[config.mk]
export PLATFORM = ihp-sg13g2
export DESIGN_NAME = cmd_scheduler_flat
export DESIGN_NICKNAME = d
export VERILOG_FILES = /design/src/rtl/cmd_scheduler_pkg.sv /design/src/rtl/cmd_scheduler_if.sv /design/src/rtl/cmd_scheduler_rr_arbiter.sv /design/src/rtl/cmd_scheduler.sv /design/src/flat_wrapper.sv
export SDC_FILE = /design/constraint.sdc
export NUM_CORES = 1
export LEC_CHECK = 0
export BUFFER_PORTS_ARGS = -buffer_cell sg13g2_buf_2
export CAP_MARGIN = 10
export CORE_MARGIN = 22
export CORE_UTILIZATION = 43
export DETAILED_ROUTE_END_ITERATION = 12
export GPL_TIMING_DRIVEN = 0
export PLACE_DENSITY_LB_ADDON = 0.25
export SLEW_MARGIN = 10
export SYNTH_ARGS = -nofsm -noshare
export SYNTH_HDL_FRONTEND = slang
export SYNTH_SLANG_ARGS = --single-unit
[constraint.sdc]
create_clock -name clock -period 4.6 [get_ports clock]
set_input_delay 0.23 -clock clock [delete_from_list [all_inputs] [get_ports clock]]
set_output_delay 0.23 -clock clock [all_outputs]
set_load 0.05 [all_outputs]
[src/rtl/cmd_scheduler_pkg.sv]
// Shared types and field widths for the CMD line scheduler.
package cmd_scheduler_pkg;

    localparam int unsigned INDEX_W = 6;
    localparam int unsigned ARG_W   = 32;
    localparam int unsigned RESP_W  = 128;

    typedef enum logic [2:0] {
        ST_IDLE   = 3'd0,
        ST_LAUNCH = 3'd1,
        ST_WAIT   = 3'd2,
        ST_CLOSE  = 3'd3,
        ST_DONE   = 3'd4
    } state_t;

endpackage

[src/rtl/cmd_scheduler_if.sv]
// Handshake bundle between the scheduler and the shared CMD line engine.
interface cmd_scheduler_if;
    import cmd_scheduler_pkg::*;

    logic               new_command;
    logic [INDEX_W-1:0] cmd_index;
    logic [ARG_W-1:0]   cmd_argument;
    logic               timeout_enable;
    logic               no_response;
    logic [RESP_W-1:0]  response;
    logic               enable_response;
    logic               ack_response;
    logic               enable_command_complete;
    logic               ack_command_complete;

    modport master (
        output new_command, cmd_index, cmd_argument, timeout_enable, no_response,
        output ack_response, ack_command_complete,
        input  response, enable_response, enable_command_complete
    );

    modport slave (
        input  new_command, cmd_index, cmd_argument, timeout_enable, no_response,
        input  ack_response, ack_command_complete,
        output response, enable_response, enable_command_complete
    );

endinterface

[src/rtl/cmd_scheduler_rr_arbiter.sv]
// Round-robin requester selection: combinational search from last+1, registered pointer.
module cmd_scheduler_rr_arbiter #(
    parameter int unsigned NUM_REQ = 2,
    parameter int unsigned GW      = 1
) (
    input  logic               clock,
    input  logic               reset,
    input  logic [NUM_REQ-1:0] req,
    input  logic               take,
    output logic               gnt_valid,
    output logic [GW-1:0]      gnt_idx
);

    logic [GW-1:0] last_q, last_d;
    logic [GW-1:0] cand;

    always_comb begin
        gnt_valid = 1'b0;
        gnt_idx   = '0;
        cand      = '0;
        for (int unsigned off = 1; off <= NUM_REQ; off++) begin
            cand = GW'((32'(last_q) + off) % NUM_REQ);
            if (!gnt_valid && req[cand]) begin
                gnt_valid = 1'b1;
                gnt_idx   = cand;
            end
        end
    end

    always_comb begin
        last_d = last_q;
        if (take) begin
            last_d = gnt_idx;
        end
    end

    // Pointer starts on the highest index so requester 0 wins the first arbitration.
    always_ff @(posedge clock or posedge reset) begin
        if (reset) begin
            last_q <= GW'(NUM_REQ - 1);
        end else begin
            last_q <= last_d;
        end
    end

endmodule

[src/rtl/cmd_scheduler.sv]
// Shares one CMD line engine among NUM_REQ command sources, one command at a time,
// with a watchdog that aborts a command the engine never completes.
module cmd_scheduler
    import cmd_scheduler_pkg::*;
#(
    parameter int unsigned NUM_REQ   = 2,
    parameter int unsigned GW        = 1,
    parameter int unsigned WD_CYCLES = 65535,
    parameter int unsigned WD_W      = 16
) (
    input  logic                       clock,
    input  logic                       reset,
    input  logic [NUM_REQ-1:0]         req_valid,
    input  logic [INDEX_W*NUM_REQ-1:0] req_index,
    input  logic [ARG_W*NUM_REQ-1:0]   req_argument,
    input  logic [NUM_REQ-1:0]         req_timeout_en,
    input  logic [NUM_REQ-1:0]         req_no_response,
    output logic [NUM_REQ-1:0]         req_done,
    output logic [RESP_W-1:0]          resp_data,
    output logic                       resp_error,
    output logic                       busy,
    output logic [GW-1:0]              grant_id,
    cmd_scheduler_if.master            eng
);

    state_t             state_q, state_d;
    logic               new_command_q, new_command_d;
    logic [INDEX_W-1:0] cmd_index_q, cmd_index_d;
    logic [ARG_W-1:0]   cmd_argument_q, cmd_argument_d;
    logic               timeout_enable_q, timeout_enable_d;
    logic               no_response_q, no_response_d;
    logic               ack_response_q, ack_response_d;
    logic               ack_cc_q, ack_cc_d;
    logic               resp_seen_q, resp_seen_d;
    logic [RESP_W-1:0]  resp_data_q, resp_data_d;
    logic               resp_error_q, resp_error_d;
    logic               busy_q, busy_d;
    logic [GW-1:0]      grant_id_q, grant_id_d;
    logic [NUM_REQ-1:0] req_done_q, req_done_d;
    logic [WD_W-1:0]    wd_q, wd_d;

    logic               gnt_valid;
    logic [GW-1:0]      gnt_idx;
    logic               take;

    assign take = (state_q == ST_IDLE) && gnt_valid;

    cmd_scheduler_rr_arbiter #(
        .NUM_REQ (NUM_REQ),
        .GW      (GW)
    ) u_arb (
        .clock     (clock),
        .reset     (reset),
        .req       (req_valid),
        .take      (take),
        .gnt_valid (gnt_valid),
        .gnt_idx   (gnt_idx)
    );

    always_comb begin
        state_d          = state_q;
        new_command_d    = new_command_q;
        cmd_index_d      = cmd_index_q;
        cmd_argument_d   = cmd_argument_q;
        timeout_enable_d = timeout_enable_q;
        no_response_d    = no_response_q;
        ack_response_d   = 1'b0;
        ack_cc_d         = ack_cc_q;
        resp_seen_d      = resp_seen_q;
        resp_data_d      = resp_data_q;
        resp_error_d     = resp_error_q;
        grant_id_d       = grant_id_q;
        req_done_d       = '0;
        wd_d             = wd_q;

        unique case (state_q)
            ST_IDLE: begin
                if (gnt_valid) begin
                    cmd_index_d      = req_index[gnt_idx*INDEX_W +: INDEX_W];
                    cmd_argument_d   = req_argument[gnt_idx*ARG_W +: ARG_W];
                    timeout_enable_d = req_timeout_en[gnt_idx];
                    no_response_d    = req_no_response[gnt_idx];
                    grant_id_d       = gnt_idx;
                    new_command_d    = 1'b1;
                    state_d          = ST_LAUNCH;
                end
            end
            ST_LAUNCH: begin
                wd_d        = '0;
                resp_seen_d = 1'b0;
                state_d     = ST_WAIT;
            end
            ST_WAIT: begin
                wd_d = wd_q + 1'b1;
                // One capture per command; a response still held after the ack is ignored.
                if (eng.enable_response && !ack_response_q && !resp_seen_q && !no_response_q) begin
                    resp_data_d    = eng.response;
                    ack_response_d = 1'b1;
                    resp_seen_d    = 1'b1;
                end
                if (eng.enable_command_complete) begin
                    new_command_d = 1'b0;
                    ack_cc_d      = 1'b1;
                    state_d       = ST_CLOSE;
                end else if (wd_q == WD_W'(WD_CYCLES - 1)) begin
                    new_command_d          = 1'b0;
                    resp_error_d           = 1'b1;
                    req_done_d[grant_id_q] = 1'b1;
                    state_d                = ST_DONE;
                end
            end
            ST_CLOSE: begin
                if (!eng.enable_command_complete) begin
                    ack_cc_d               = 1'b0;
                    req_done_d[grant_id_q] = 1'b1;
                    state_d                = ST_DONE;
                end
            end
            ST_DONE: begin
                resp_error_d = 1'b0;
                state_d      = ST_IDLE;
            end
            default: begin
                state_d = ST_IDLE;
            end
        endcase

        busy_d = (state_d != ST_IDLE);
    end

    always_ff @(posedge clock or posedge reset) begin
        if (reset) begin
            state_q          <= ST_IDLE;
            new_command_q    <= 1'b0;
            cmd_index_q      <= '0;
            cmd_argument_q   <= '0;
            timeout_enable_q <= 1'b0;
            no_response_q    <= 1'b0;
            ack_response_q   <= 1'b0;
            ack_cc_q         <= 1'b0;
            resp_seen_q      <= 1'b0;
            resp_data_q      <= '0;
            resp_error_q     <= 1'b0;
            busy_q           <= 1'b0;
            grant_id_q       <= '0;
            req_done_q       <= '0;
            wd_q             <= '0;
        end else begin
            state_q          <= state_d;
            new_command_q    <= new_command_d;
            cmd_index_q      <= cmd_index_d;
            cmd_argument_q   <= cmd_argument_d;
            timeout_enable_q <= timeout_enable_d;
            no_response_q    <= no_response_d;
            ack_response_q   <= ack_response_d;
            ack_cc_q         <= ack_cc_d;
            resp_seen_q      <= resp_seen_d;
            resp_data_q      <= resp_data_d;
            resp_error_q     <= resp_error_d;
            busy_q           <= busy_d;
            grant_id_q       <= grant_id_d;
            req_done_q       <= req_done_d;
            wd_q             <= wd_d;
        end
    end

    assign req_done                 = req_done_q;
    assign resp_data                = resp_data_q;
    assign resp_error               = resp_error_q;
    assign busy                     = busy_q;
    assign grant_id                 = grant_id_q;
    assign eng.new_command          = new_command_q;
    assign eng.cmd_index            = cmd_index_q;
    assign eng.cmd_argument         = cmd_argument_q;
    assign eng.timeout_enable       = timeout_enable_q;
    assign eng.no_response          = no_response_q;
    assign eng.ack_response         = ack_response_q;
    assign eng.ack_command_complete = ack_cc_q;

endmodule

[src/flat_wrapper.sv]
// flat-port wrapper written by rule: the top's interface ports become plain ports
module cmd_scheduler_flat import cmd_scheduler_pkg::*;
#(
    parameter int unsigned NUM_REQ   = 2,
    parameter int unsigned GW        = 1,
    parameter int unsigned WD_CYCLES = 65535,
    parameter int unsigned WD_W      = 16
)
  (clock, reset, req_valid, req_index, req_argument, req_timeout_en, req_no_response, req_done, resp_data, resp_error, busy, grant_id, eng_new_command, eng_cmd_index, eng_cmd_argument, eng_timeout_enable, eng_no_response, eng_ack_response, eng_ack_command_complete, eng_response, eng_enable_response, eng_enable_command_complete);
  cmd_scheduler_if eng_i ();
  input  logic clock;
  input  logic reset;
  input  logic [NUM_REQ-1:0] req_valid;
  input  logic [INDEX_W*NUM_REQ-1:0] req_index;
  input  logic [ARG_W*NUM_REQ-1:0] req_argument;
  input  logic [NUM_REQ-1:0] req_timeout_en;
  input  logic [NUM_REQ-1:0] req_no_response;
  output logic [NUM_REQ-1:0] req_done;
  output logic [RESP_W-1:0] resp_data;
  output logic resp_error;
  output logic busy;
  output logic [GW-1:0] grant_id;
  output wire logic [$bits(eng_i.new_command)-1:0] eng_new_command;
  output wire logic [$bits(eng_i.cmd_index)-1:0] eng_cmd_index;
  output wire logic [$bits(eng_i.cmd_argument)-1:0] eng_cmd_argument;
  output wire logic [$bits(eng_i.timeout_enable)-1:0] eng_timeout_enable;
  output wire logic [$bits(eng_i.no_response)-1:0] eng_no_response;
  output wire logic [$bits(eng_i.ack_response)-1:0] eng_ack_response;
  output wire logic [$bits(eng_i.ack_command_complete)-1:0] eng_ack_command_complete;
  input wire logic [$bits(eng_i.response)-1:0] eng_response;
  input wire logic [$bits(eng_i.enable_response)-1:0] eng_enable_response;
  input wire logic [$bits(eng_i.enable_command_complete)-1:0] eng_enable_command_complete;
  assign eng_new_command = eng_i.new_command;
  assign eng_cmd_index = eng_i.cmd_index;
  assign eng_cmd_argument = eng_i.cmd_argument;
  assign eng_timeout_enable = eng_i.timeout_enable;
  assign eng_no_response = eng_i.no_response;
  assign eng_ack_response = eng_i.ack_response;
  assign eng_ack_command_complete = eng_i.ack_command_complete;
  assign eng_i.response = eng_response;
  assign eng_i.enable_response = eng_enable_response;
  assign eng_i.enable_command_complete = eng_enable_command_complete;
  cmd_scheduler #(.NUM_REQ(NUM_REQ), .GW(GW), .WD_CYCLES(WD_CYCLES), .WD_W(WD_W)) u_core (.clock(clock), .reset(reset), .req_valid(req_valid), .req_index(req_index), .req_argument(req_argument), .req_timeout_en(req_timeout_en), .req_no_response(req_no_response), .req_done(req_done), .resp_data(resp_data), .resp_error(resp_error), .busy(busy), .grant_id(grant_id), .eng(eng_i));
endmodule
[ihp-sg13g2_excerpts/config.mk]
# From ihp-sg13g2/config.mk (excerpt)
# The design's config.mk overrides what is set with ?=.
export DONT_USE_CELLS += \
sg13g2_lgcp_1 \
sg13g2_sighold \
sg13g2_slgcp_1 \
sg13g2_dfrbp_2
export CORE_MARGIN ?= 17.5
export PLACE_DENSITY ?= 0.65
export MIN_ROUTING_LAYER    ?= Metal2
export MAX_ROUTING_LAYER    ?= Metal5
[ihp-sg13g2_excerpts/tech.lef]
# From ihp-sg13g2/lef/sg13g2_tech.lef (excerpt)
LAYER Metal2
  TYPE ROUTING ;
  DIRECTION VERTICAL ;
  PITCH 0.48 ;
  WIDTH 0.20 ;
END Metal2
LAYER Metal3
  TYPE ROUTING ;
  DIRECTION HORIZONTAL ;
  PITCH 0.42 ;
  WIDTH 0.20 ;
END Metal3
LAYER Metal4
  TYPE ROUTING ;
  DIRECTION VERTICAL ;
  PITCH 0.48 ;
  WIDTH 0.20 ;
END Metal4
LAYER Metal5
  TYPE ROUTING ;
  DIRECTION HORIZONTAL ;
  PITCH 0.42 ;
  WIDTH 0.20 ;
END Metal5
# From ihp-sg13g2/lef/sg13g2_stdcell.lef (excerpt)
SITE CoreSite
  CLASS CORE ;
  SIZE 0.48 BY 3.78 ;
END CoreSite
[ihp-sg13g2_excerpts/setRC.tcl]
# From ihp-sg13g2/setRC.tcl (excerpt)
# Resistance in kohm and capacitance in pF, per um of wire. Final timing uses extracted values instead.
set_layer_rc -layer Metal2 -resistance 2.53519E-03 -capacitance 1.69121E-04
set_layer_rc -layer Metal3 -resistance 1.54329E-03 -capacitance 1.82832E-04
set_layer_rc -layer Metal4 -resistance 6.31424E-04 -capacitance 1.66454E-04
set_layer_rc -layer Metal5 -resistance 6.84051E-04 -capacitance 8.57431E-05
set_wire_rc -signal -resistance 2.07259E-03 -capacitance 1.73072E-04
set_wire_rc -clock -resistance 2.48603E-03 -capacitance 1.44812E-04
[ihp-sg13g2_excerpts/cells.lib]
/* An excerpt, not the whole library; the values are those that the flow read. It holds, for a
   selection of cell families, the type with the most instances after synthesis of the first run.
   Some cells of the worst setup path after layout of the first run are included. Delay tables are
   given for some arcs of that path. The other tables are samples, cut to their first index points.
   Other cells, attributes and tables are omitted. */
/* ihp-sg13g2/lib/sg13g2_stdcell_typ_1p20V_25C.lib */
library (sg13g2_stdcell_typ_1p20V_25C) {
  delay_model : table_lookup;
  capacitive_load_unit (1,pf);
  leakage_power_unit : "1pW";
  time_unit : "1ns";
  voltage_unit : "1V";
  input_threshold_pct_fall : 50;
  input_threshold_pct_rise : 50;
  nom_temperature : 25;
  nom_voltage : 1.2;
  output_threshold_pct_fall : 50;
  output_threshold_pct_rise : 50;
  slew_lower_threshold_pct_fall : 20;
  slew_lower_threshold_pct_rise : 20;
  slew_upper_threshold_pct_fall : 80;
  slew_upper_threshold_pct_rise : 80;
  operating_conditions (sg13g2_stdcell_typ_1p20V_25C) {
    process : 1;
    temperature : 25;
    voltage : 1.2;
  }
  lu_table_template (TIMING_DELAY_7x7ds1) {
    variable_1 : input_net_transition;
    variable_2 : total_output_net_capacitance;
  }
  power_lut_template (passive_POWER_7x1ds1) {
    variable_1 : input_transition_time;
  }
  cell (sg13g2_buf_8) {
    area : 23.5872;
    pin (X) {
      direction : "output";
      function : "A";
      timing () {
        related_pin : "A";
        timing_sense : positive_unate;
        timing_type : combinational;
        cell_rise (TIMING_DELAY_7x7ds1) {
          index_1 ("0.0186, 0.0966, 0.174, 0.3294, 0.6408, 1.263, 2.5074");
          index_2 ("0.001, 0.1872, 0.312, 0.5184, 0.864, 1.44, 2.4");
          values ( \
            "0.0558704, 0.128711, 0.172578, 0.244419, 0.365035, 0.565099, 0.898737", \
            "0.0936785, 0.167695, 0.211413, 0.283443, 0.403843, 0.604508, 0.938082", \
            "0.118276, 0.194256, 0.23788, 0.309986, 0.430223, 0.630608, 0.964049", \
            "0.153844, 0.234287, 0.277558, 0.348997, 0.468887, 0.668695, 1.00243", \
            "0.202884, 0.292883, 0.335451, 0.406911, 0.526009, 0.725633, 1.05896", \
            "0.269509, 0.377137, 0.419155, 0.489546, 0.608051, 0.806617, 1.13888", \
            "0.359444, 0.487487, 0.536873, 0.606497, 0.725066, 0.923544, 1.25452" \
          );
        }
      }
    }
    pin (A) {
      direction : "input";
      capacitance : 0.00856578;
    }
  }
  cell (sg13g2_dfrbpq_1) {
    area : 48.9888;
    cell_leakage_power : 510.516;
    pin (Q) {
      direction : "output";
      function : "IQ";
      timing () {
        related_pin : "CLK";
        timing_sense : non_unate;
        timing_type : rising_edge;
        cell_fall (TIMING_DELAY_7x7ds1) {
          index_1 ("0.0186, 0.0966, 0.174, 0.3294, 0.6408, 1.263, 2.5074");
          index_2 ("0.001, 0.0234, 0.039, 0.0648, 0.108, 0.18, 0.3");
          values ( \
            "0.154285, 0.209118, 0.243731, 0.300859, 0.396453, 0.555453, 0.820278", \
            "0.191894, 0.246853, 0.281603, 0.338701, 0.434144, 0.593605, 0.857955", \
            "0.217177, 0.272107, 0.306819, 0.363899, 0.459339, 0.618299, 0.883161", \
            "0.253708, 0.308658, 0.343414, 0.400468, 0.495945, 0.654813, 0.919667", \
            "0.304544, 0.359502, 0.394272, 0.451322, 0.546755, 0.705678, 0.97054", \
            "0.373717, 0.428682, 0.463415, 0.520528, 0.615938, 0.774976, 1.03977", \
            "0.460282, 0.51517, 0.549932, 0.607023, 0.702482, 0.861511, 1.12629" \
          );
        }
      }
    }
    pin (CLK) {
      direction : "input";
      capacitance : 0.00276968;
      internal_power () {
        rise_power (passive_POWER_7x1ds1) {
          index_1 ("0.0186, 0.0966");
          values ( \
            "0.0110468, 0.0106605" \
          );
        }
      }
    }
    pin (D) {
      direction : "input";
      capacitance : 0.00141962;
    }
    pin (RESET_B) {
      direction : "input";
      capacitance : 0.00508666;
    }
    ff (IQ,IQN) {
      clear : "RESET_B'";
      clocked_on : "CLK";
      next_state : "D";
    }
  }
  cell (sg13g2_inv_1) {
    area : 5.4432;
    cell_leakage_power : 63.0032;
    pin (Y) {
      direction : "output";
      function : "!(A)";
    }
    pin (A) {
      direction : "input";
      capacitance : 0.00286745;
    }
  }
  cell (sg13g2_mux2_1) {
    area : 18.144;
    cell_leakage_power : 246.339;
    pin (X) {
      direction : "output";
      function : "(!S*A0)+(S*A1)";
    }
    pin (A0) {
      direction : "input";
      capacitance : 0.00278055;
    }
    pin (A1) {
      direction : "input";
      capacitance : 0.00288461;
    }
    pin (S) {
      direction : "input";
      capacitance : 0.00505031;
    }
  }
  cell (sg13g2_nor4_2) {
    area : 21.7728;
    pin (Y) {
      direction : "output";
      function : "!(A+B+C+D)";
      timing () {
        related_pin : "C";
        timing_sense : negative_unate;
        timing_type : combinational;
        cell_rise (TIMING_DELAY_7x7ds1) {
          index_1 ("0.0186, 0.0966, 0.174, 0.3294, 0.6408, 1.263, 2.5074");
          index_2 ("0.001, 0.0468, 0.078, 0.1296, 0.216, 0.36, 0.6");
          values ( \
            "0.0914896, 0.366506, 0.550948, 0.855455, 1.36546, 2.2153, 3.6316", \
            "0.115165, 0.392629, 0.577629, 0.883228, 1.39341, 2.24354, 3.6603", \
            "0.13108, 0.416917, 0.602156, 0.908036, 1.41844, 2.26848, 3.6865", \
            "0.153907, 0.466131, 0.653109, 0.959166, 1.47017, 2.32141, 3.73868", \
            "0.184139, 0.555214, 0.753106, 1.06475, 1.57717, 2.42881, 3.84633", \
            "0.230443, 0.693614, 0.92144, 1.25852, 1.78741, 2.64101, 4.05772", \
            "0.308915, 0.898428, 1.17894, 1.57503, 2.16212, 3.05847, 4.48963" \
          );
        }
      }
    }
    pin (A) {
      direction : "input";
      capacitance : 0.00575888;
    }
    pin (B) {
      direction : "input";
      capacitance : 0.00571716;
    }
    pin (C) {
      direction : "input";
      capacitance : 0.00567206;
    }
    pin (D) {
      direction : "input";
      capacitance : 0.00553397;
    }
  }
  cell (sg13g2_o21ai_1) {
    area : 9.072;
    cell_leakage_power : 126.64;
    pin (Y) {
      direction : "output";
      function : "!((A1+A2)*B1)";
    }
    pin (A1) {
      direction : "input";
      capacitance : 0.00337155;
    }
    pin (A2) {
      direction : "input";
      capacitance : 0.0033406;
    }
    pin (B1) {
      direction : "input";
      capacitance : 0.00320963;
    }
  }
}
# Word-level counts from Yosys, hierarchy flattened

Index checks and enable logic that the tools add are counted.
W data, S select, Z words.

Flip-flop bits (word level): 197

$add $sub $neg: 3
$mul: 1
Magnitude comparators: 5
Equality and inequality tests: 12
Shift-type cells: 2
Muxes and demuxes: 38
Reductions and logical operators: 22

Operators with widths:

| operator                | count |
|---|---|
| $shiftx A64 B7 Y32      | 1 |
| $pmux W16 S2            | 1 |
| $mux W1                 | 23 |
| $add A16 B1 Y16 const B | 1 |
| $eq A16 B16 Y1 const B  | 1 |
| $mux W3                 | 4 |
| $pmux W3 S4             | 1 |
| $shiftx A12 B5 Y6       | 1 |
| $reduce_and A3 Y1       | 3 |
| $lt A1 B2 Y1 const B    | 4 |
| $pmux W1 S2             | 4 |
| $reduce_bool A2 Y1      | 4 |
| $eq A3 B2 Y1 const B    | 2 |
| $logic_and A1 B1 Y1     | 6 |
| $mux W2                 | 3 |
| $ne A2 B1 Y1 const B    | 3 |
| $ne A2 B2 Y1 const B    | 3 |
| $reduce_and A2 Y1       | 3 |
| $logic_not A1 Y1        | 4 |
| $pmux W2 S2             | 1 |
| $eq A3 B1 Y1 const B    | 1 |
| $eq A3 B3 Y1 const B    | 1 |
| $logic_not A3 Y1        | 1 |
| $mul A1 B2 Y3 const B   | 1 |
| other kinds (5)         | 6 |

# Depth between registers and ports, before layout

Gate-level depths: netlist of the first run.

Depth after elaboration: 10
Mapped depth: 9
Gate-level depth less buffers: 4

# By module

Synthesis of the first run repeated with hierarchy kept, for this count alone.

Cell total of the unflattened synthesis: 664
Area, all modules: 15498.5 um^2

Modules (own cells, without submodules):

| module                   | instances | cells an instance | area each (um^2) | seq. area each (um^2) |
|---|---|---|---|---|
| cmd_scheduler            | 1         | 656               | 15391.4          | 9601.8 |
| cmd_scheduler_rr_arbiter | 1         | 8                 | 107.0            | 49.0 |

# Least setup slack after synthesis of the first run

No wires, ideal clock.

Path type: reg2reg
Start point: reg u_core.state_q[1]
End point: reg u_core.resp_data_q[10] (netlist: u_core.resp_data[10])
Setup time: 0.123 ns
Arrival: 1.074 ns
Required time: 4.477 ns
Slack: 3.402 ns
Cell stages (with the launch flop): 9
Path through: dfrbpq_1 -> nor2b_2 -> nand2b_2 -> buf_4 -> nor4_2 -> buf_8 -> buf_16 -> buf_16 -> mux2_1

Word-level cells in the longest chain between the ends: 2

RTL lines:

| what                               | RTL line             | RTL |
|---|---|---|
| start: declaration                 | cmd_scheduler.sv:26  | `state_t state_q, state_d;` |
| start signal: assignment           | cmd_scheduler.sv:149 | `state_q <= state_d;` |
| $eq A3 B2 Y1                       | cmd_scheduler.sv:76  | `unique case (state_q)` |
| $reduce_and A2 Y1 (no source line) | n/a                  |  |
| end signal: assignment             | cmd_scheduler.sv:158 | `resp_data_q <= resp_data_d;` |
| end: declaration                   | cmd_scheduler.sv:35  | `logic [RESP_W-1:0] resp_data_q, resp_data_d;` |

Every way passes these cells.
A chain may end at the register's enable or synchronous reset.

# Worst setup path after layout of the first run

Start point: reg u_core.state_q[2]
End point: reg u_core.resp_data_q[1] (netlist: u_core.resp_data[1])

Same word-level chain as after synthesis.

# Cells and area after synthesis of the first run, for the excerpt's cell types

Instances and area:

| library cell     | count | area of all instances (um^2) |
|---|---|---|
| mux2_1           | 210   | 3810.2 |
| dfrbpq_1         | 197   | 9650.8 |
| o21ai_1          | 19    | 172.4 |
| inv_1            | 13    | 70.8 |
| buf_8            | 5     | 117.9 |
| nor4_2           | 1     | 21.8 |
| other types (24) | 126   | 1616.4 |
| total            | 571   | 15460.3 |

# Slew, load and delay along the final worst setup path of the first run

With extracted wires. A load is pins plus wire; the timer also models wire resistance, so a delay can differ from the table's value at that load.

Path type: reg2reg
Launch clock arrival: 0.3707 ns

Arcs:

| library cell | arc      | edge in and out | wire delay to the input (ns) | slew at the input (ns) | fanout | output load (pF) | cell delay (ns) |
|---|---|---|---|---|---|---|---|
| dfrbpq_1     | CLK to Q | rise to fall    | 0.0000                       | 0.0256                 | 1      | 0.0088           | 0.1768 |
| buf_8        | A to X   | fall to fall    | 0.0000                       | 0.0359                 | 3      | 0.0124           | 0.0753 |
| buf_1        | A to X   | fall to fall    | 0.0001                       | 0.0208                 | 8      | 0.0348           | 0.1341 |
| nor2b_2      | A to Y   | fall to rise    | 0.0004                       | 0.1130                 | 4      | 0.0197           | 0.1170 |
| nand2b_2     | B to Y   | rise to fall    | 0.0001                       | 0.1076                 | 1      | 0.0041           | 0.0587 |
| buf_4        | A to X   | fall to fall    | 0.0000                       | 0.0409                 | 6      | 0.0390           | 0.0992 |
| nor4_2       | C to Y   | fall to rise    | 0.0005                       | 0.0435                 | 1      | 0.0192           | 0.2087 |
| buf_8        | A to X   | rise to rise    | 0.0006                       | 0.2134                 | 4      | 0.0474           | 0.1463 |
| buf_16       | A to X   | rise to rise    | 0.0007                       | 0.0435                 | 3      | 0.0413           | 0.0759 |
| buf_1        | A to X   | rise to rise    | 0.0000                       | 0.0249                 | 8      | 0.1596           | 0.4933 |
| buf_16       | A to X   | rise to rise    | 0.0001                       | 0.6488                 | 3      | 0.0268           | 0.2095 |
| buf_1        | A to X   | rise to rise    | 0.0001                       | 0.0478                 | 8      | 0.0740           | 0.2675 |
| mux2_1       | S to X   | rise to fall    | 0.0012                       | 0.3048                 | 1      | 0.0053           | 0.2316 |

Arrival: 2.6686 ns
Required time: 4.8542 ns
Slack: 2.1856 ns

==> results.md, run 1 <==
* Vias per cell at 5.69
* Post-DP HPWL at 32,300 µm
* Max-fanout violation count at 1
* Max-slew headroom at 74.1%
* Worst IR Drop VDD at 3.93 mV
* Final ANT Viol Nets at 0
* Predominant post-synthesis flop cell: dfrbpq_1
* CTS buffer count at 49
* Crit path kind: register to register
* Crit path cell chain: buf_8 -> buf_1 -> nor2b_2 -> nand2b_2 -> buf_4 -> nor4_2 -> buf_8 -> buf_16 -> buf_1 -> buf_16 -> buf_1 -> mux2_1
* Vias post-DR at between 6,000 and 7,000
* Crit. Startpoint: u_core.state_q[2]$_DFF_PP0_
* First-pass GRT wire length at 55,100 µm
* Core ar. at 35,000 µm²
* Vias in the first global route at 6,838
* Status: finished with violations
* Hold Fails Final Rpt at 0
* P_int at 5630 µW
* Share of cells above drive strength 1 at 43.2%
* Worst skew pair latency at roughly 0.38 ns
* Syn nets at 785
* Max Fclk at 0.414 GHz
* Post-synthesis simple-gate area fraction at 4.17%
* Worst path required time at 4.85 ns
* Distinct cell type count after synthesis at 30
* Initial Util at 44.1%
* CTS root buf: buf_8
* Gr usage total at roughly 9.3%
* Largest net degree at the start of global routing at 17
* Final clock skew at 0.00651 ns
* Cell Rows at 49
* Seq/Total Area, Yosys at 62.4%
* CP endpoint kind: register
* Post-CTS setup buffer count at 0
* Area grow syn2layout at 36.8%
* Most frequent CP cell: buf_1
* Reg2Reg Launch Point: u_core.state_q[2]$_DFF_PP0_
* Synthesized area per cell at around 27 µm²
* Avg WL per Cell at about 36 µm
* Placer Congestion at between 0.6 and 0.7
* Hold path start: eng_response[45]
* Post-synthesis compound-gate area fraction at between 2 and 3%
* Htree depth at 5
* Cell family with most CP delay: buffers and inverters
* Period minus WS final at between 2 and 2.5 ns
* Resized cells post-CTS at 0
* Clk network pwr share at between 10% and 20%
* Leak Pwr at 1.06 µW
* Sequential Power Share at 43.8%
* Cells taking the most area after synthesis: dfrbpq_1 (62%), mux2_1 (25%), buf_16 (3.2%)
* Min-Delay Path Class: input pin to register
* Max-cap viol count at 0
* Mapped cell area at 15,500 µm²
* Xor/xnor cell area share of the yosys netlist at 0.188%
* Buffers on Ports at 388
* Setup violations, final at 0
* DRC viols at 0
* Hold Buf Count CTS at 0
* Worst setup margin at about 2.2 ns
* Reg clk slew, reported paths at roughly 0.03 ns
* DIE AREA at 54,600 µm²
* Largest family of logic cells by synthesized area: multiplexers
* Number of detailed-route iterations in the first pass at 4
* Worst Path Arrival at ~2.7 ns
* Post-synthesis mux area share at 24.6%
* Logic pwr share at a little under two fifths
* Initial antenna violation count at 0
* Psw at ~2700 µW
* 1st-iter DRT viols at 280
* PD cells at slightly below 400 nW/µm²
* Synthesis Warnings at 1
* Placed Area at 19,400 µm²
* Clock sink total at 197
* RSZ-0062 raised after global routing: no
* CP Max Fanout at 8
* CTS tree: built
* Synthesized instance count at between 500 and 600
* # diodes at 0
* Worst path max stage delay at 0.49 ns
* Die height at roughly 230 µm
* CTS Buffer Depth at 3
* Total power draw at 8340 µW
* Crit start category: register
* Overflow after GRT at 0
* Yosys top cell by area: dfrbpq_1
* Final period util at 52.5%
* Share of the synthesized area in the top cell type at a little over three fifths
* Flops & latches, synth at 197
* Final Cell Area at around 21,000 µm²
* R2r setup slk at roughly 2.2 ns
* Crit path max-delay cell type: buf_1
* Die Width at approximately 230 µm
* Tapcell Cnt at 0
* Max-slew violation count at 0
* Failing checks: fanout limit
* WL final at ~39,000 µm
* I/O pins at 390
* Crit path buffers/inverters at 8
* Final core occ at 60.4%
* Worst-margin pin slew at 0.649 ns
* Fill count at 1,703
* Sw frac at between 30% and 40%
* Pre-CTS WS at 2.15 ns
* # nets final at 1,299
[routing by layer]
metal,track usage (%),wire [µm],part of all wire [%],vias to the layer above
Metal1,-,-,-,3227
Metal2,23.9,21900,56,2893
Metal3,14.3,16700,43,75
Metal4,0,554,1.4,0
Metal5,0,0,0,-
[through the flow]
stage	std cells	hold slack, ns	setup TNS (ns)
detailed placement	1023	0.308	0
global route	1088	0.000117	0
CTS	1077	0.0157	0
floorplan	571	0.288	0
global placement	959	0.293	-87.01
finish	1088	0.0435	0
[flip-flops by register name, indices dropped and copies added, names as in the netlist]
name,flops
u_core.wd_q,16
u_core.u_arb.last_q,1
u_core.resp_error,1
u_core.eng.no_response,1
u_core.eng.ack_command_complete,1
u_core.eng.timeout_enable,1
u_core.busy,1
u_core.req_done,2
u_core.eng.cmd_argument,32
u_core.resp_seen_q,1
u_core.eng.cmd_index,6
u_core.grant_id,1
u_core.state_q,3
u_core.resp_data,128
u_core.eng.ack_response,1
u_core.eng.new_command,1
[path summary, 6_finish.rpt]
check | endpoint | depth (start not counted)
worst max-delay path | u_core.resp_data[1]$_DFFE_PP0P_ | 12
worst min-delay path | u_core.resp_data[45]$_DFFE_PP0P_ | 2
worst max register to register | u_core.resp_data[1]$_DFFE_PP0P_ | 12
worst min register to register | u_core.eng.ack_command_complete$_DFFE_PP0P_ | 2
max in group asynchronous | u_core.resp_data[63]$_DFFE_PP0P_ | 7
min in group asynchronous | u_core.resp_data[126]$_DFFE_PP0P_ | 4
[power groups by stage]
stage,clock [µW],combinational (µW),sequential (µW)
after floorplan,0,959,4880
after global placement,0,3080,3700
after detailed placement,0,3160,3660
after CTS,1570,3150,3660
after global routing,1650,3280,3720
final,1550,3140,3660
[worst reg2reg max path: stages (launching register included)]
cell and delay (ns):
dfrbpq_1 0.18, buf_8 0.08, buf_1 0.13, nor2b_2 0.12
nand2b_2 0.06, buf_4 0.10, nor4_2 0.21, buf_8 0.15
buf_16 0.08, buf_1 0.49, buf_16 0.21, buf_1 0.27
mux2_1 0.23
[Yosys cell counts (2+ instances only)]
cell type / instances
a21o_1: 10
a22oi_1: 5
buf_2: 12
nand3_1: 7
nand4_1: 5
buf_4: 2
buf_8: 5
nand2b_1: 8
or3_1: 2
mux2_1: 210
buf_16: 11
nor4_1: 9
nand2_1: 9
a21oi_1: 9
nor2_1: 9
dfrbpq_1: 197
nor3_1: 9
xnor2_1: 2
o21ai_1: 19
inv_1: 13
buf_1: 9
[final cells by class]
cell class	instances	area [µm²]	share of cell area [%]
Buffer	39	820	3.88
Inverter	13	70.8	0.334
Multi-Input combinational cell	322	4920	23.3
Clock inverter	5	27.2	0.129
Timing Repair Buffer	463	4160	19.7
Clock buffer	49	1500	7.11
Sequential cell	197	9650	45.6
[cell families (layout without fill, tap and decap cells)]
group / Yosys count / in the layout
simple gates: 67 / 67
buf+inv: 52 / 569
compound gates: 43 / 43
mux: 210 / 210
xor+xnor: 2 / 2
flops: 197 / 197
[cell usage in the layout (no fill, tap or decap), drive strengths merged, types with 9 or more instances in the layout]
cell | synthesis | final
a21o | 10 | 10
a21oi | 9 | 9
buf | 39 | 540
dfrbpq | 197 | 197
dlygate4sd3 | 0 | 11
inv | 13 | 18
mux2 | 210 | 210
nand2 | 9 | 9
nand2b | 9 | 9
nor2 | 9 | 9
nor3 | 9 | 9
nor4 | 10 | 10
o21ai | 19 | 19
Power figures use the tool's default switching activity.
==> run 2, diff against run 1 <==
- clock period: 4.6 -> 2.5 ns (I/O delays scaled with it)
==> results.md, run 2 (synthesis results as in run 1) <==
* Status: finished with violations (unchanged)
* Failing checks: fanout limit (unchanged)
* Htree depth at 5 (unchanged)
* Placer Congestion at 0.613 (was 0.619)
* Post-Layout Cell Count at 1,205 (was 1,088)
* Hold Fails Final Rpt at 0 (unchanged)
* Setup TNS at 0 ns (unchanged)
* Leak Pwr at 0.991 µW (was 1.06 µW)
* Overflow after GRT at 0 (unchanged)
* Final clock skew at 0.0105 ns (was 0.00651 ns)
* Post-CTS setup buffer count at 0 (unchanged)
* Max-cap viol count at 0 (unchanged)
* Vias post-DR at 6,841 (was 6,195)
* Number of detailed-route iterations in the first pass at 4 (unchanged)
* CTS root buf: buf_8 (unchanged)
* CTS Buffer Depth at 3 (unchanged)
* Placed Cells at 1,020 (was 1,023)
* Max-fanout violation count at 1 (unchanged)
* CTS buffer count at 49 (unchanged)
* Area of the multi-input gates at 4920 µm² (unchanged)
* Setup violations, final at 0 (unchanged)
* Fill count at 1,506 (was 1,703)
* # nets final at 1,416 (was 1,299)
* Avg WL per Cell at 35.7 µm (was 35.9 µm)
* Worst Setup EP: u_core.resp_data[1]$_DFFE_PP0P_ (unchanged)
* FF-to-FF End: u_core.resp_data[1]$_DFFE_PP0P_ (unchanged)
* DRC viols at 0 (unchanged)
* Worst hold slack at 0.0290 ns (was 0.0435 ns)
* Max reg flops at 128 (unchanged)
* Sequential Power Share at 43.5% (was 43.8%)
* CP Max Fanout at 8 (unchanged)
* Metal4 Usage GRT at 0.491% (was 0%)
* Area grow syn2layout at 49.4% (was 36.8%)
* Worst Path Arrival at 2.40 ns (was 2.67 ns)
* Min-Delay Path Class: input pin to register (unchanged)
* I/O pins at 390 (unchanged)
* Logic pwr share at 38.0% (was 37.6%)
* Worst path required time at 2.75 ns (was 4.85 ns)
* Crit. Startpoint: u_core.state_q[2]$_DFF_PP0_ (unchanged)
* Global-route layer with the greatest usage: Metal2 (unchanged)
* Most common cell after layout, fill and taps aside: buf_2 (unchanged)
* Most frequent cells in the layout: buf_2 (401), mux2_1 (210), dfrbpq_1 (197), dlygate4sd3_1 (131), buf_1 (69) (was buf_2 (400), mux2_1 (210), dfrbpq_1 (197), buf_1 (73), buf_8 (38))
* Initial Util at 44.1% (unchanged)
* Tapcell Cnt at 0 (unchanged)
* Largest net degree at the start of global routing at 17 (unchanged)
* Max-slew headroom at 86.4% (was 74.1%)
* Max-slew violation count at 0 (unchanged)
* WL final at 43,000 µm (was 39,100 µm)
* Sequential cell area at 9650 µm² (unchanged)
* Die Width at 234 µm (unchanged)
* Reg2Reg Launch Point: u_core.state_q[2]$_DFF_PP0_ (unchanged)
* Gr usage total at 10.2% (was 9.28%)
* CTS tree: built (unchanged)
* Worst Reg2Reg Path Length in Cells at 12 (unchanged)
* Post-DP HPWL at 31,900 µm (was 32,300 µm)
* Worst skew pair latency at 0.38 ns (about the same)
* Share of cells above drive strength 1 at 39.2% (was 43.2%)
* R2r setup slk at 0.36 ns (was 2.19 ns)
* Vias in the first global route at 7,575 (was 6,838)
* Crit start category: register (unchanged)
* Clk network pwr share at 18.5% (was 18.6%)
* Reg clk slew, reported paths at 0.03 ns (about the same)
* P_int at 10,400 µW (was 5630 µW)
* Vias per cell at 5.68 (was 5.69)
* Core ar. at 35,000 µm² (unchanged)
* # diodes at 0 (unchanged)
* Period minus WS final at 2.14 ns (was 2.41 ns)
* Metal2 usage at 26.5% (was 23.9%)
* Clock sink total at 197 (unchanged)
* Total power draw at 15,500 µW (was 8340 µW)
* DIE AREA at 54,600 µm² (unchanged)
* PD cells at 673 nW/µm² (was 394 nW/µm²)
* RSZ-0062 raised after global routing: no (unchanged)
* Worst-margin pin slew at 0.340 ns (was 0.649 ns)
* Final core occ at 65.9% (was 60.4%)
* CP endpoint kind: register (unchanged)
* Buffers on Ports at 388 (unchanged)
* Psw at 5110 µW (was 2720 µW)
* Crit path kind: register to register (unchanged)
* Metal3 Track Usage GR at 15.2% (was 14.3%)
* Max Fclk at 0.466 GHz (was 0.414 GHz)
* Final ANT Viol Nets at 0 (unchanged)
* Cell Rows at 49 (unchanged)
* 1st-iter DRT viols at 256 (was 280)
* Final period util at 85.8% (was 52.5%)
* First-pass GRT wire length at 61,500 µm (was 55,100 µm)
* Worst IR Drop VDD at 7.73 mV (was 3.93 mV)
* Initial antenna violation count at 0 (unchanged)
* Sw frac at 32.9% (was 32.6%)
* Die height at 234 µm (unchanged)
-- run 2: through the flow --
step           area, µm²  setup slack [ns]
2_1_floorplan      15500             0.471
3_3_place_gp       19000            -0.304
3_5_place_dp       19400            0.0782
4_1_cts            23100            0.0488
5_1_grt            23100             0.201
6_report           23100             0.355
-- run 2: per-layer routing --
| layer | up-vias | wire, µm |
|---|---|---|
| Metal5 | - | 0 |
| Metal4 | 0 | 958 |
| Metal3 | 95 | 18000 |
| Metal2 | 3282 | 24000 |
| Metal1 | 3464 | - |
-- run 2: timing repair --
| item | 4_1_cts | 5_1_grt |
|---|---|---|
| endpoints found under the setup margin | 0 | 34 |
| hold endpoints to repair | 131 | 0 |
| hold buffers | 131 | 0 |
| gates resized for setup | 0 | 1 |
-- run 2: area by class of cell --
class,instances,share of cell area (%)
Buffer,39,3.55
Timing Repair Buffer,580,26.4
Inverter,13,0.314
Sequential cell,197,41.8
Clock inverter,5,0.118
Multi-Input combinational cell,322,21.3
Clock buffer,49,6.51
-- run 2: how the worst min path moves through the flow --
| stage | from | endpoint | slack [ns] | depth (start not counted) |
|---|---|---|---|---|
| 2_1_floorplan | eng_response[0] | u_core.resp_data[0]$_DFFE_PP0P_ | 0.25 | 1 |
| 3_3_place_gp | u_core.grant_id$_DFFE_PP0P_ | u_core.req_done[0]$_DFF_PP0_ | 0.29 | 1 |
| 3_5_place_dp | u_core.grant_id$_DFFE_PP0P_ | u_core.req_done[0]$_DFF_PP0_ | 0.29 | 1 |
| 4_1_cts | req_argument[30] | u_core.eng.cmd_argument[30]$_DFFE_PP0P_ | 0.002 | 3 |
| 5_1_grt | req_argument[18] | u_core.eng.cmd_argument[18]$_DFFE_PP0P_ | 0.002 | 3 |
| 6_report | req_argument[30] | u_core.eng.cmd_argument[30]$_DFFE_PP0P_ | 0.03 | 3 |
-- run 2: critical path, cell delays in order (launching register included) --
cell,delay [ns]
dfrbpq_1,0.18
buf_8,0.08
buf_1,0.15
nor2b_2,0.14
nand2b_2,0.06
buf_4,0.10
nor4_2,0.15
buf_8,0.13
buf_16,0.08
buf_2,0.29
buf_16,0.16
buf_1,0.26
mux2_1,0.24
-- run 2: power groups by stage --
stage	Combinational [µW]	Sequential, µW	Clock (µW)
after floorplan	1770	8950	0
after global placement	5650	6770	0
after detailed placement	5790	6750	0
after CTS	5910	6750	2910
after global routing	6170	6870	3050
final	5910	6770	2880
